--- src/rtl/nn_train_ctrl.sv ---
// nn_train_ctrl: training sequencer for the 4-input / N-hidden perceptron datapath.
// Per sample it requests an input, runs the forward pass for FWD_LAT cycles, then
// strobes each hidden backprop unit once. It counts samples and epochs, and pulses
// done_o when training completes.
// Optional feature macro: TRAIN_ABORT_EN adds the abort_i input, which returns the
// sequencer to IDLE from any busy state.
module nn_train_ctrl #(
  parameter int N_HIDDEN  = 4,
  parameter int N_SAMPLES = 4,
  parameter int FWD_LAT   = 2,
  parameter int EPOCH_W   = 8,
  localparam int HID_W    = (N_HIDDEN  > 1) ? $clog2(N_HIDDEN)  : 1,
  localparam int SMP_W    = (N_SAMPLES > 1) ? $clog2(N_SAMPLES) : 1,
  localparam int FWD_W    = (FWD_LAT   > 1) ? $clog2(FWD_LAT)   : 1
) (
  input  logic               clk_i,
  input  logic               rst,
  input  logic               start_i,
  input  logic [EPOCH_W-1:0] epochs_i,
  input  logic               sample_valid_i,
`ifdef TRAIN_ABORT_EN
  input  logic               abort_i,
`endif
  output logic               sample_ready_o,
  output logic               fwd_en_o,
  output logic               bp_en_o,
  output logic [HID_W-1:0]   hid_sel_o,
  output logic               zero_wt_rst_o,
  output logic [SMP_W-1:0]   sample_idx_o,
  output logic [EPOCH_W-1:0] epoch_o,
  output logic               busy_o,
  output logic               done_o
);

  typedef enum logic [2:0] {
    ST_IDLE  = 3'd0,
    ST_CLEAR = 3'd1,
    ST_LOAD  = 3'd2,
    ST_FWD   = 3'd3,
    ST_BP    = 3'd4,
    ST_NEXT  = 3'd5,
    ST_DONE  = 3'd6
  } state_t;

  localparam logic [HID_W-1:0] HID_LAST = HID_W'(N_HIDDEN - 1);
  localparam logic [SMP_W-1:0] SMP_LAST = SMP_W'(N_SAMPLES - 1);
  localparam logic [FWD_W-1:0] FWD_INIT = FWD_W'(FWD_LAT - 1);

  state_t             state;
  logic [EPOCH_W-1:0] epochs_r;
  logic [FWD_W-1:0]   fwd_cnt;
  logic [EPOCH_W-1:0] epoch_nxt;
  logic               abort_req;

  // The next epoch value is compared before it is stored, so a full-scale
  // epoch request finishes without the counter ever wrapping.
  assign epoch_nxt = epoch_o + EPOCH_W'(1);

`ifdef TRAIN_ABORT_EN
  assign abort_req = abort_i;
`else
  assign abort_req = 1'b0;
`endif

  // Sequencer FSM: strobes are computed for the state being entered, so every output is a flop.
  always_ff @(posedge clk_i) begin
    if (!rst) begin
      state          <= ST_IDLE;
      epochs_r       <= '0;
      fwd_cnt        <= '0;
      sample_ready_o <= 1'b0;
      fwd_en_o       <= 1'b0;
      bp_en_o        <= 1'b0;
      hid_sel_o      <= '0;
      zero_wt_rst_o  <= 1'b0;
      sample_idx_o   <= '0;
      epoch_o        <= '0;
      busy_o         <= 1'b0;
      done_o         <= 1'b0;
    end else begin
      // Strobes default low; each transition raises only what its target state needs.
      sample_ready_o <= 1'b0;
      fwd_en_o       <= 1'b0;
      bp_en_o        <= 1'b0;
      hid_sel_o      <= '0;
      zero_wt_rst_o  <= 1'b0;
      done_o         <= 1'b0;
      busy_o         <= 1'b1;
      if (abort_req && (state != ST_IDLE)) begin
        // Abort keeps sample/epoch counters so software can see where it stopped.
        state  <= ST_IDLE;
        busy_o <= 1'b0;
      end else begin
        case (state)
          ST_IDLE: begin
            if (start_i) begin
              epochs_r     <= epochs_i;
              sample_idx_o <= '0;
              epoch_o      <= '0;
              if (epochs_i == '0) begin
                state  <= ST_DONE;
                done_o <= 1'b1;
                busy_o <= 1'b0;
              end else begin
                state         <= ST_CLEAR;
                zero_wt_rst_o <= 1'b1;
              end
            end else begin
              busy_o <= 1'b0;
            end
          end
          ST_CLEAR: begin
            state          <= ST_LOAD;
            sample_ready_o <= 1'b1;
          end
          ST_LOAD: begin
            if (sample_valid_i) begin
              state    <= ST_FWD;
              fwd_en_o <= 1'b1;
              fwd_cnt  <= FWD_INIT;
            end else begin
              sample_ready_o <= 1'b1;
            end
          end
          ST_FWD: begin
            if (fwd_cnt == '0) begin
              state   <= ST_BP;
              bp_en_o <= 1'b1;
            end else begin
              fwd_cnt  <= fwd_cnt - FWD_W'(1);
              fwd_en_o <= 1'b1;
            end
          end
          ST_BP: begin
            if (hid_sel_o == HID_LAST) begin
              state <= ST_NEXT;
            end else begin
              bp_en_o   <= 1'b1;
              hid_sel_o <= hid_sel_o + HID_W'(1);
            end
          end
          ST_NEXT: begin
            if (sample_idx_o == SMP_LAST) begin
              sample_idx_o <= '0;
              epoch_o      <= epoch_nxt;
              if (epoch_nxt == epochs_r) begin
                state  <= ST_DONE;
                done_o <= 1'b1;
                busy_o <= 1'b0;
              end else begin
                state          <= ST_LOAD;
                sample_ready_o <= 1'b1;
              end
            end else begin
              sample_idx_o   <= sample_idx_o + SMP_W'(1);
              state          <= ST_LOAD;
              sample_ready_o <= 1'b1;
            end
          end
          ST_DONE: begin
            state  <= ST_IDLE;
            busy_o <= 1'b0;
          end
          default: begin
            state  <= ST_IDLE;
            busy_o <= 1'b0;
          end
        endcase
      end
    end
  end

endmodule
--- config.mk ---
export PLATFORM = ihp-sg13g2
export DESIGN_NAME = nn_train_ctrl
export DESIGN_NICKNAME = d
export VERILOG_FILES = /design/src/rtl/nn_train_ctrl.sv
export SDC_FILE = /design/constraint.sdc
export NUM_CORES = 1
export LEC_CHECK = 0
export ABC_AREA = 1
export BUFFER_PORTS_ARGS = -buffer_cell sg13g2_buf_2
export CELL_PAD_IN_SITES_DETAIL_PLACEMENT = 1
export CELL_PAD_IN_SITES_GLOBAL_PLACEMENT = 1
export CORE_ASPECT_RATIO = 1.75
export CORE_MARGIN = 24
export CORE_UTILIZATION = 43
export CTS_CLUSTER_DIAMETER = 150
export DETAILED_ROUTE_END_ITERATION = 8
export PLACE_DENSITY_LB_ADDON = 0.1
export SETUP_SLACK_MARGIN = 0.3
export SKIP_LAST_GASP = 1
export SLEW_MARGIN = 20
export SYNTH_ARGS = -nofsm -noshare
export SYNTH_HDL_FRONTEND = slang
export SYNTH_SLANG_ARGS = --single-unit
--- constraint.sdc ---
create_clock -name clk_i -period 1.5 [get_ports clk_i]
set_input_delay 0.075 -clock clk_i [delete_from_list [all_inputs] [get_ports clk_i]]
set_output_delay 0.075 -clock clk_i [all_outputs]
set_load 0.05 [all_outputs]
==> impl_metrics.env, run 1 <==
export IMPL_final_area_um2=3850
export IMPL_dieArea_um2=17200
export IMPL_grt_first_pass_wirelength_mm=10.2
export IMPL_place_area_um2=3410
export IMPL_clock_sinks=30
export IMPL_antenna_cells=0
export IMPL_wl_metal2_mm=4.34
export IMPL_power_net_switching_uw=594
export IMPL_routed_wl_mm=6.78
export IMPL_cp_arrival_ps=1390
export IMPL_drc_errors=0
export IMPL_drv_fanout=0
export IMPL_syn_to_final_growth_pct=32.8
export IMPL_gp_congestion=0.504
export IMPL_yosysWarnings=1
export IMPL_route_vias_total=1583
export IMPL_die_w_um=110
export IMPL_syn_area_um2=2900
export IMPL_drv_slew=0
export IMPL_initial_core_util_pct=44.2
export IMPL_finalWorstPathRequiredPeriod_ps=1290
export IMPL_maxUsedRoutingLayer="Metal4"
export IMPL_antenna_found_initial=0
export IMPL_fin_skew_ps=8.14
export IMPL_timing_final_ws_setup_ps=206
export IMPL_drive_gt1_share_pct=26.2
export IMPL_first_global_vias=1547
export IMPL_ff2ff_path_depth=10
export IMPL_metal4_wirelength_um=110
export IMPL_rows=28
export IMPL_dr_wl_metal3_mm=2.33
export IMPL_worstHoldPathCells=3
export IMPL_wl_per_cell_um=22.2
export IMPL_startpoint_type="flip-flop"
export IMPL_cts_max_path_buffers=2
export IMPL_post_place_ws_ps=82.7
export IMPL_synthCells=205
export IMPL_cts_root_buf="buf_4"
export IMPL_numCtsBuffers=9
export IMPL_avgSynthCellArea_um2=14.1
export IMPL_gr_total_overflow=0
export IMPL_hold_viol=0
export IMPL_crit_fanout=6
export IMPL_place_hpwl_mm=5.25
export IMPL_grt_use_total_pct=5.68
export IMPL_fin_crit_sh_pct=86.2
export IMPL_maxSlewHeadroom_pct=91.8
export IMPL_viasPerCell=5.19
export IMPL_nWellTaps=0
export IMPL_clk_pin_slew_ps=40
export IMPL_final_setup_tns_ps=0
export IMPL_synth_seq_cells=30
export IMPL_clkLatencyLatePin_ps=230
export IMPL_drt_antenna_violating_nets=0
export IMPL_drv_cap=0
export IMPL_clockPowerShare_pct=21.1
export IMPL_cts_tree="built"
export IMPL_cp_required_ps=1600
export IMPL_layoutNonFillerInstCount=305
export IMPL_layout_common_cells="35 x buf_2, 31 x inv_1, 30 x nand2_1, 30 x tiehi, 26 x buf_1"
export IMPL_ir_drop_mv=9.11
export IMPL_end_kind="flip-flop"
export IMPL_comb_power_share_pct=20.8
export IMPL_grt_max_degree=9
export IMPL_ioPinCount=30
export IMPL_powerDensity_nw_per_um2=594
export IMPL_setup_viol=0
export IMPL_path_class="reg -> reg"
export IMPL_p_int_mw=1.69
export IMPL_layout_commonest_cell="buf_2"
export IMPL_ff2ff_setup_slack_ps=210
export IMPL_fp_dieH_um=157
export IMPL_io_buffers=29
export IMPL_fin_nets=312
export IMPL_worst_slew_pin_slew_ps=205
export IMPL_drt_initial_drc_count=123
export IMPL_dp_cells=270
export IMPL_synthFlopType="dfrbpq_1"
export IMPL_rsz0062_at_grt="yes"
export IMPL_power_frac_seq_pct=58.1
export IMPL_outcome="finished clean"
export IMPL_ys_types=22
export IMPL_first_pass_iters=4
export IMPL_cts_htree_levels=3
export IMPL_hold_class="in -> reg"
export IMPL_p_leak_nw=149
export IMPL_core_um2=6550
export IMPL_max_freq_mhz=773
export IMPL_switching_share_pct=26.0
export IMPL_ys_seq_area_share_pct=50.7
flip-flops by register name, indices dropped and copies added, names as in the netlist:
| register | flops |
|---|---|
| fwd_cnt | 1 |
| sample_ready_o | 1 |
| hid_sel_o | 2 |
| state | 3 |
| busy_o | 1 |
| bp_en_o | 1 |
| done_o | 1 |
| zero_wt_rst_o | 1 |
| fwd_en_o | 1 |
| epochs_r | 8 |
| sample_idx_o | 2 |
| epoch_o | 8 |
routing by layer:
metal | up-vias | GRT usage [%]
Metal1 | 852 | -
Metal2 | 707 | 17.4
Metal3 | 24 | 6.77
Metal4 | 0 | 0
Metal5 | - | 0
power by group through the flow:
stage | logic [mW] | clock network, mW | registers (mW)
5_1_grt | 0.527 | 0.533 | 1.34
6_report | 0.475 | 0.481 | 1.33
4_1_cts | 0.445 | 0.484 | 1.32
3_3_place_gp | 0.431 | 0 | 1.33
2_1_floorplan | 0.241 | 0 | 1.39
3_5_place_dp | 0.438 | 0 | 1.33
worst max-delay path, cell delays in order (launching register included):
cell	delay, ps
dfrbpq_2	220
nand3_1	140
nor2_2	100
nand3_1	90
buf_4	100
nand2b_1	50
nand2_2	60
xnor2_1	100
nor2_2	80
nand3_1	120
a21oi_1	100
path summary, 6_finish.rpt:
check,from,to
min reg2reg,hid_sel_o[0],hid_sel_o[0]
max,epoch_o[1],state[2]
min,epochs_i[4],epochs_r[4]
max reg2reg,epoch_o[1],state[2]
through the flow:
stage	total power, mW	hold slack (ps)	utilization, %
final	2.28	15.5	58.7
after global routing	2.40	1.73	58.7
after CTS	2.25	11.9	56.0
after detailed placement	1.77	251	52.0
after global placement	1.76	248	52.0
after floorplan	1.63	174	-
Yosys cell counts (3+ instances only):
master    count  area share (%)
a21oi_1      17             5.3
nand2_1      39             9.8
nand3_1      13             4.1
nand2_2       5             1.9
o21ai_1      18             5.6
nor2_1       20             5.0
nand2b_1      7             2.2
nor3_1        6             1.9
dfrbpq_1     30              51
nor4_1        3             1.1
inv_1        31             5.8
cell type report:
type                       instances  area, µm²
multi-input combinational        140       1290
fill                             498       2710
clock inverter                     2       10.9
timing repair buffer              58        508
tie                               30        218
inverter                          31        172
sequential                        30       1480
clock buffer                      14        167
kinds of logic (layout without fill, tap and decap cells):
group           after synthesis  count (layout)  synth area share, %
compound gates               36              36                 11.5
xor+xnor                      2               2                 1.00
buf+inv                      34             105                 7.14
flops                        30              30                 50.7
other cells                   1              30                0.250
simple gates                102             102                 29.4
what timing repair did:
| action | 4_1_cts | 5_1_grt |
|---|---|---|
| setup buffers | 5 | 14 |
| pin swaps | 6 | 13 |
| hold buffers | 0 | 0 |
| gates resized for setup | 10 | 20 |
| endpoints found under the setup margin | 8 | 17 |
Power figures use the tool's default switching activity.
==> inputs of run 2 (changes only) <==
--- a/config.mk
+++ b/config.mk
@@ -14,6 +14,7 @@
 export CORE_UTILIZATION = 43
 export CTS_CLUSTER_DIAMETER = 150
 export DETAILED_ROUTE_END_ITERATION = 8
+export GPL_TIMING_DRIVEN = 0
 export PLACE_DENSITY_LB_ADDON = 0.1
 export SETUP_SLACK_MARGIN = 0.3
 export SKIP_LAST_GASP = 1
==> run 2 against run 1 <==
Effect of this change:
- clock skew down 2.2 ps
- wire length fell by 3.7%
- sequential power about the same
- hold slack improved by 1.9 ps
- critical path depth rose by 2
- utilization down 1.8 points
- first-iteration DRC count fell by 34%
- combinational power is 4.4% higher
- register-to-register slack got worse by 50 ps
==> impl_metrics.env, run 2 (synthesis gave the netlist of run 1 again) <==
export IMPL_clock_sinks=30
export IMPL_slowest_delay_ps=200
export IMPL_powerDensity_nw_per_um2=616
export IMPL_antenna_cells=0
export IMPL_layout_common_cells="35 x nand2_1, 32 x buf_2, 30 x inv_1, 30 x tiehi, 25 x dfrbpq_1"
export IMPL_gp_congestion=0.503
export IMPL_layoutNonFillerInstCount=296
export IMPL_outcome="finished clean"
export IMPL_worst_path_most_repeated_cell="nand3_1"
export IMPL_viasPerCell=5.03
export IMPL_final_util_pct=56.9
export IMPL_worst_slew_pin_slew_ps=219
export IMPL_grt_max_degree=9
export IMPL_ctsHoldBuffers=0
export IMPL_drv_cap=0
export IMPL_crit_family="simple AND/OR/NAND/NOR gates"
export IMPL_nWellTaps=0
export IMPL_hold_viol=0
export IMPL_cts_root_buf="buf_4"
export IMPL_end_kind="flip-flop"
export IMPL_crit_path_top_delay_cell="dfrbpq_2"
export IMPL_cts_tree="built"
export IMPL_top_regs="epoch_o x8, epochs_r x8, state x3"
export IMPL_drv_fanout=0
export IMPL_numCtsBuffers=9
export IMPL_drc_errors=0
export IMPL_crit_fanout=6
export IMPL_fp_dieH_um=157
export IMPL_initial_core_util_pct=44.2
export IMPL_core_um2=6550
export IMPL_rows=28
export IMPL_syn_to_final_growth_pct=28.8
export IMPL_grt_first_pass_wirelength_mm=10.3
export IMPL_drt_antenna_violating_nets=0
export IMPL_io_buffers=29
export IMPL_cts_htree_levels=3
export IMPL_drv_slew=0
export IMPL_routed_wl_mm=6.53
export IMPL_startpoint_type="flip-flop"
export IMPL_drt_initial_drc_count=81
export IMPL_route_vias_total=1488
export IMPL_fin_skew_ps=5.97
export IMPL_antenna_found_initial=0
export IMPL_grt_use_metal2_pct=17.7
export IMPL_dieArea_um2=17200
export IMPL_cts_max_path_buffers=2
export IMPL_wl_per_cell_um=22.1
export IMPL_fin_crit_sh_pct=89.7
export IMPL_cp_required_ps=1590
export IMPL_cp_num_buf_inv=2
export IMPL_clk_pin_slew_ps=40
export IMPL_setup_viol=0
export IMPL_crit_chain="buf_8 -> nand3_1 -> buf_2 -> nand3_1 -> nand2_1 -> nor2_1 -> nand2_1 -> nor2_1 -> nand2_2 -> nor2_2 -> nand3_1 -> a21oi_1"
export IMPL_gr_total_overflow=0
export IMPL_finalWorstPathRequiredPeriod_ps=1350
export IMPL_grt_use_metal3_pct=6.67
export IMPL_path_class="reg -> reg"
export IMPL_grt_busiest_layer="Metal2"
export IMPL_p_leak_nw=160
export IMPL_ioPinCount=30
export IMPL_maxSlewHeadroom_pct=91.3
export IMPL_clkLatencyLatePin_ps=230
export IMPL_fin_nets=303
export IMPL_dp_cells=266
export IMPL_layout_commonest_cell="nand2_1"
export IMPL_grt_use_total_pct=5.71
export IMPL_die_w_um=110
export IMPL_place_hpwl_mm=5.16
export IMPL_rsz0062_at_grt="yes"
export IMPL_cp_arrival_ps=1440
export IMPL_drive_gt1_share_pct=22.6
export IMPL_first_global_vias=1529
export IMPL_max_freq_mhz=743
export IMPL_ir_drop_mv=7.47
export IMPL_fillers=505
export IMPL_p_total_mw=2.30
export IMPL_hold_class="in -> reg"
export IMPL_metal4_usage_pct=0
export IMPL_first_pass_iters=4
## run 2: metrics by stage
step / hold slack, ps / cell area [µm²] / TNS, ps / worst slack, ps
floorplan: 174 / 3110 / 0 / 210
global placement: 250 / 3380 / -2.73 / -2.73
detailed placement: 252 / 3400 / -22.9 / -22.9
CTS: 8.00 / 3660 / 0 / 141
global route: 4.57 / 3730 / 0 / 16.4
finish: 17.4 / 3730 / 0 / 155
## run 2: routing by layer
| metal | up-vias | wire length (µm) |
|---|---|---|
| Metal1 | 838 | - |
| Metal5 | - | 0 |
| Metal3 | 25 | 2160 |
| Metal2 | 625 | 4260 |
| Metal4 | 0 | 123 |
## run 2: worst register-to-register path: cells and delay by family, from the launching register on
family	cells	stage delay [ps]
flip-flops	1	200
buffers and inverters	2	210
AND/OR/NAND/NOR	9	730
AO/OA/AOI/OAI	1	90
## run 2: layout make-up
type | instances | area, µm² | share of cell area (%)
buffer | 3 | 38.1 | 1.02
multi-input combinational | 140 | 1250 | 33.4
clock inverter | 2 | 10.9 | 0.292
clock buffer | 14 | 167 | 4.47
sequential | 30 | 1480 | 39.6
tie | 30 | 218 | 5.83
inverter | 31 | 174 | 4.67
timing repair buffer | 46 | 399 | 10.7
## run 2: power breakdown
part           total (mW)  switching [mW]  internal [mW]
clock network       0.480           0.219          0.261
logic               0.496           0.325          0.171
registers            1.32          0.0573           1.27
## run 2: final timing paths
| check | endpoint | depth (start not counted) | startpoint | slack (ps) |
|---|---|---|---|---|
| hold reg to reg | hid_sel_o[0] | 1 | hid_sel_o[0] | 300 |
| setup reg to reg | done_o | 12 | epoch_o[0] | 150 |
| setup / recovery | done_o | 12 | epoch_o[0] | 150 |
| hold / removal | epochs_r[6] | 3 | epochs_i[6] | 20 |
## run 2: timing repair
action,in CTS,in global routing
endpoints found under the hold margin,0,0
setup buffers,6,8
pin swaps,3,5
endpoints found under the setup margin,23,17
gates resized for setup,8,7
==> inputs of run 3 (changes only) <==
--- a/config.mk
+++ b/config.mk
@@ -7,15 +7,12 @@
 export LEC_CHECK = 0
 export ABC_AREA = 1
 export BUFFER_PORTS_ARGS = -buffer_cell sg13g2_buf_2
-export CELL_PAD_IN_SITES_DETAIL_PLACEMENT = 1
-export CELL_PAD_IN_SITES_GLOBAL_PLACEMENT = 1
-export CORE_ASPECT_RATIO = 1.75
 export CORE_MARGIN = 24
-export CORE_UTILIZATION = 43
+export CORE_UTILIZATION = 44
 export CTS_CLUSTER_DIAMETER = 150
 export DETAILED_ROUTE_END_ITERATION = 8
 export GPL_TIMING_DRIVEN = 0
-export PLACE_DENSITY_LB_ADDON = 0.1
+export PLACE_DENSITY = 0.66
 export SETUP_SLACK_MARGIN = 0.3
 export SKIP_LAST_GASP = 1
 export SLEW_MARGIN = 20
==> run 3 against run 2 <==
Effect of this change:
- critical path depth did not move
- design area rose by 3.1%
- utilization rose by 5.8 points
- final cell count rose by 2.4%
- largest power group unchanged
- sequential share of layout area fell by 1.2 points
- sequential cell count did not move
- maximum frequency rose by 4.4%
- critical path type unchanged
- clock-buffer cell count did not move
- hold slack improved by 0.56 ps
==> impl_metrics.env, run 3 (synthesis gave the netlist of run 1 again) <==
export IMPL_ir_drop_mv=3.98
export IMPL_fp_dieH_um=129
export IMPL_startpoint_type="flip-flop"
export IMPL_initial_core_util_pct=47.2
export IMPL_nWellTaps=0
export IMPL_cp_arrival_ps=1390
export IMPL_drv_cap=0
export IMPL_gr_total_overflow=0
export IMPL_drc_errors=0
export IMPL_crit_fanout=5
export IMPL_ff2ff_setup_slack_ps=210
export IMPL_grt_first_pass_wirelength_mm=8.35
export IMPL_hold_path_end="epochs_r[5]"
export IMPL_end_kind="flip-flop"
export IMPL_antenna_cells=0
export IMPL_fin_crit_sh_pct=85.9
export IMPL_fin_nets=310
export IMPL_first_pass_iters=4
export IMPL_cts_tree="built"
export IMPL_viasPerCell=4.99
export IMPL_route_vias_total=1512
export IMPL_cts_root_buf="buf_4"
export IMPL_rr_endpoint="state[2]"
export IMPL_top_regs="epoch_o x8, epochs_r x8, state x3"
export IMPL_drt_antenna_violating_nets=0
export IMPL_p_leak_nw=154
export IMPL_first_global_vias=1478
export IMPL_fin_skew_ps=8.14
export IMPL_r2r_start="epoch_o[0]"
export IMPL_hold_viol=0
export IMPL_worstHoldPathCells=3
export IMPL_cts_htree_levels=3
export IMPL_place_area_um2=3400
export IMPL_outcome="finished clean"
export IMPL_drv_slew=0
export IMPL_layout_commonest_cell="inv_1"
export IMPL_cp_num_buf_inv=2
export IMPL_clk_pin_slew_ps=40
export IMPL_crit_path_top_delay_cell="dfrbpq_2"
export IMPL_drv_fanout=0
export IMPL_switching_share_pct=25.1
export IMPL_hold_class="in -> reg"
export IMPL_power_frac_seq_pct=58.6
export IMPL_antenna_found_initial=0
export IMPL_max_freq_mhz=776
export IMPL_layout_common_cells="32 x inv_1, 31 x buf_2, 30 x tiehi"
export IMPL_comb_power_share_pct=20.7
export IMPL_final_setup_tns_ps=0
export IMPL_numCtsBuffers=9
export IMPL_worstHoldStart="epochs_i[5]"
export IMPL_wl_per_cell_um=18.9
export IMPL_p_int_mw=1.69
export IMPL_ff2ff_path_depth=12
export IMPL_crit_family="simple AND/OR/NAND/NOR gates"
export IMPL_dieArea_um2=16700
export IMPL_layoutNonFillerInstCount=303
export IMPL_grt_max_degree=9
export IMPL_cp_required_ps=1600
export IMPL_ioPinCount=30
export IMPL_slowest_delay_ps=200
export IMPL_rsz0062_at_grt="yes"
export IMPL_power_net_switching_uw=566
export IMPL_routed_wl_mm=5.72
export IMPL_clockPowerShare_pct=20.7
export IMPL_path_class="reg -> reg"
export IMPL_clkLatencyLatePin_ps=230
export IMPL_finalWorstPathRequiredPeriod_ps=1290
export IMPL_final_area_um2=3850
export IMPL_setup_viol=0
export IMPL_drt_initial_drc_count=107
export IMPL_core_um2=6130
export IMPL_maxSlewHeadroom_pct=93.0
export IMPL_syn_to_final_growth_pct=32.8
export IMPL_cts_max_path_buffers=2
export IMPL_crit_chain="buf_8 -> nand3_1 -> nor2_2 -> nand3_1 -> buf_4 -> nand2_2 -> nand2b_1 -> nand2_1 -> nand2_2 -> nor2_2 -> nand3_1 -> a21oi_1"
export IMPL_dp_cells=266
export IMPL_clock_sinks=30
export IMPL_place_hpwl_mm=4.15
export IMPL_worst_path_most_repeated_cell="nand3_1"
export IMPL_worst_slew_pin_slew_ps=177
export IMPL_drive_gt1_share_pct=24.8
export IMPL_io_buffers=29
export IMPL_rows=20
export IMPL_path_depth=12
export IMPL_p_total_mw=2.26
export IMPL_fillers=361
export IMPL_gp_congestion=0.481
export IMPL_startpoint="epoch_o[0]"
export IMPL_die_w_um=129
export IMPL_grt_use_total_pct=4.75
export IMPL_powerDensity_nw_per_um2=587
-- run 3: changes by cell type in the layout (fill, tap and decap cells not counted), moves of 2 or more --
cell,change
a21oi_1,-2
inv_2,-2
a21oi_2,+2
nor2_2,+2
buf_1,+6
nand2_2,+6
inv_1,+2
nor2_1,-2
nand2_1,-6
-- run 3: how the worst max path moves through the flow --
stage,slack (ps),endpoint
floorplan,210,done_o
global placement,50,epoch_o[7]
detailed placement,80,epoch_o[7]
CTS,210,done_o
global route,80,state[2]
finish,210,state[2]
-- run 3: metal layers --
metal   vias to the layer above  wire length [µm]  track usage [%]
Metal1                      845                 -                -
Metal4                        0               187                0
Metal3                       22              2680             8.23
Metal5                        -                 0                0
Metal2                      645              2860             11.1
-- run 3: layout make-up --
cell class	instances	area [µm²]	share of cell area (%)
repair buffers	53	474	12.3
clock buffers	14	167	4.34
multi-input cells	140	1290	33.6
inverters	31	171	4.43
tie cells	30	218	5.66
flip-flops and latches	30	1480	38.4
plain buffers	3	38.1	0.990
clock inverters	2	10.9	0.283
-- run 3: power by group through the flow --
stage	Sequential (mW)	Clock, mW	Combinational [mW]
6_report	1.32	0.468	0.469
5_1_grt	1.33	0.517	0.520
4_1_cts	1.32	0.479	0.444
3_5_place_dp	1.33	0	0.420
3_3_place_gp	1.33	0	0.417
2_1_floorplan	1.39	0	0.241
-- run 3: through the flow --
step           worst slack (ps)  hold WS, ps  utilization [%]
2_1_floorplan               210          174                -
3_3_place_gp               52.8          248             55.1
3_5_place_dp               84.2          250             55.4
4_1_cts                     209         9.78             59.9
5_1_grt                    77.7         1.93             62.8
6_report                    211         18.0             62.8
-- run 3: worst reg2reg max path, delay by kind of cell, from the launching register on --
kind	cells	stage delay, ps
compound gates	1	90
buf+inv	2	170
flops	1	200
simple gates	9	710
-- run 3: timing repair --
action,CTS,global route
endpoints found under the hold margin,0,1
setup buffers,8,12
hold buffers,0,1
pin swaps,6,5
setup endpoints to repair,15,20
resized for setup,5,18
cloned,0,0
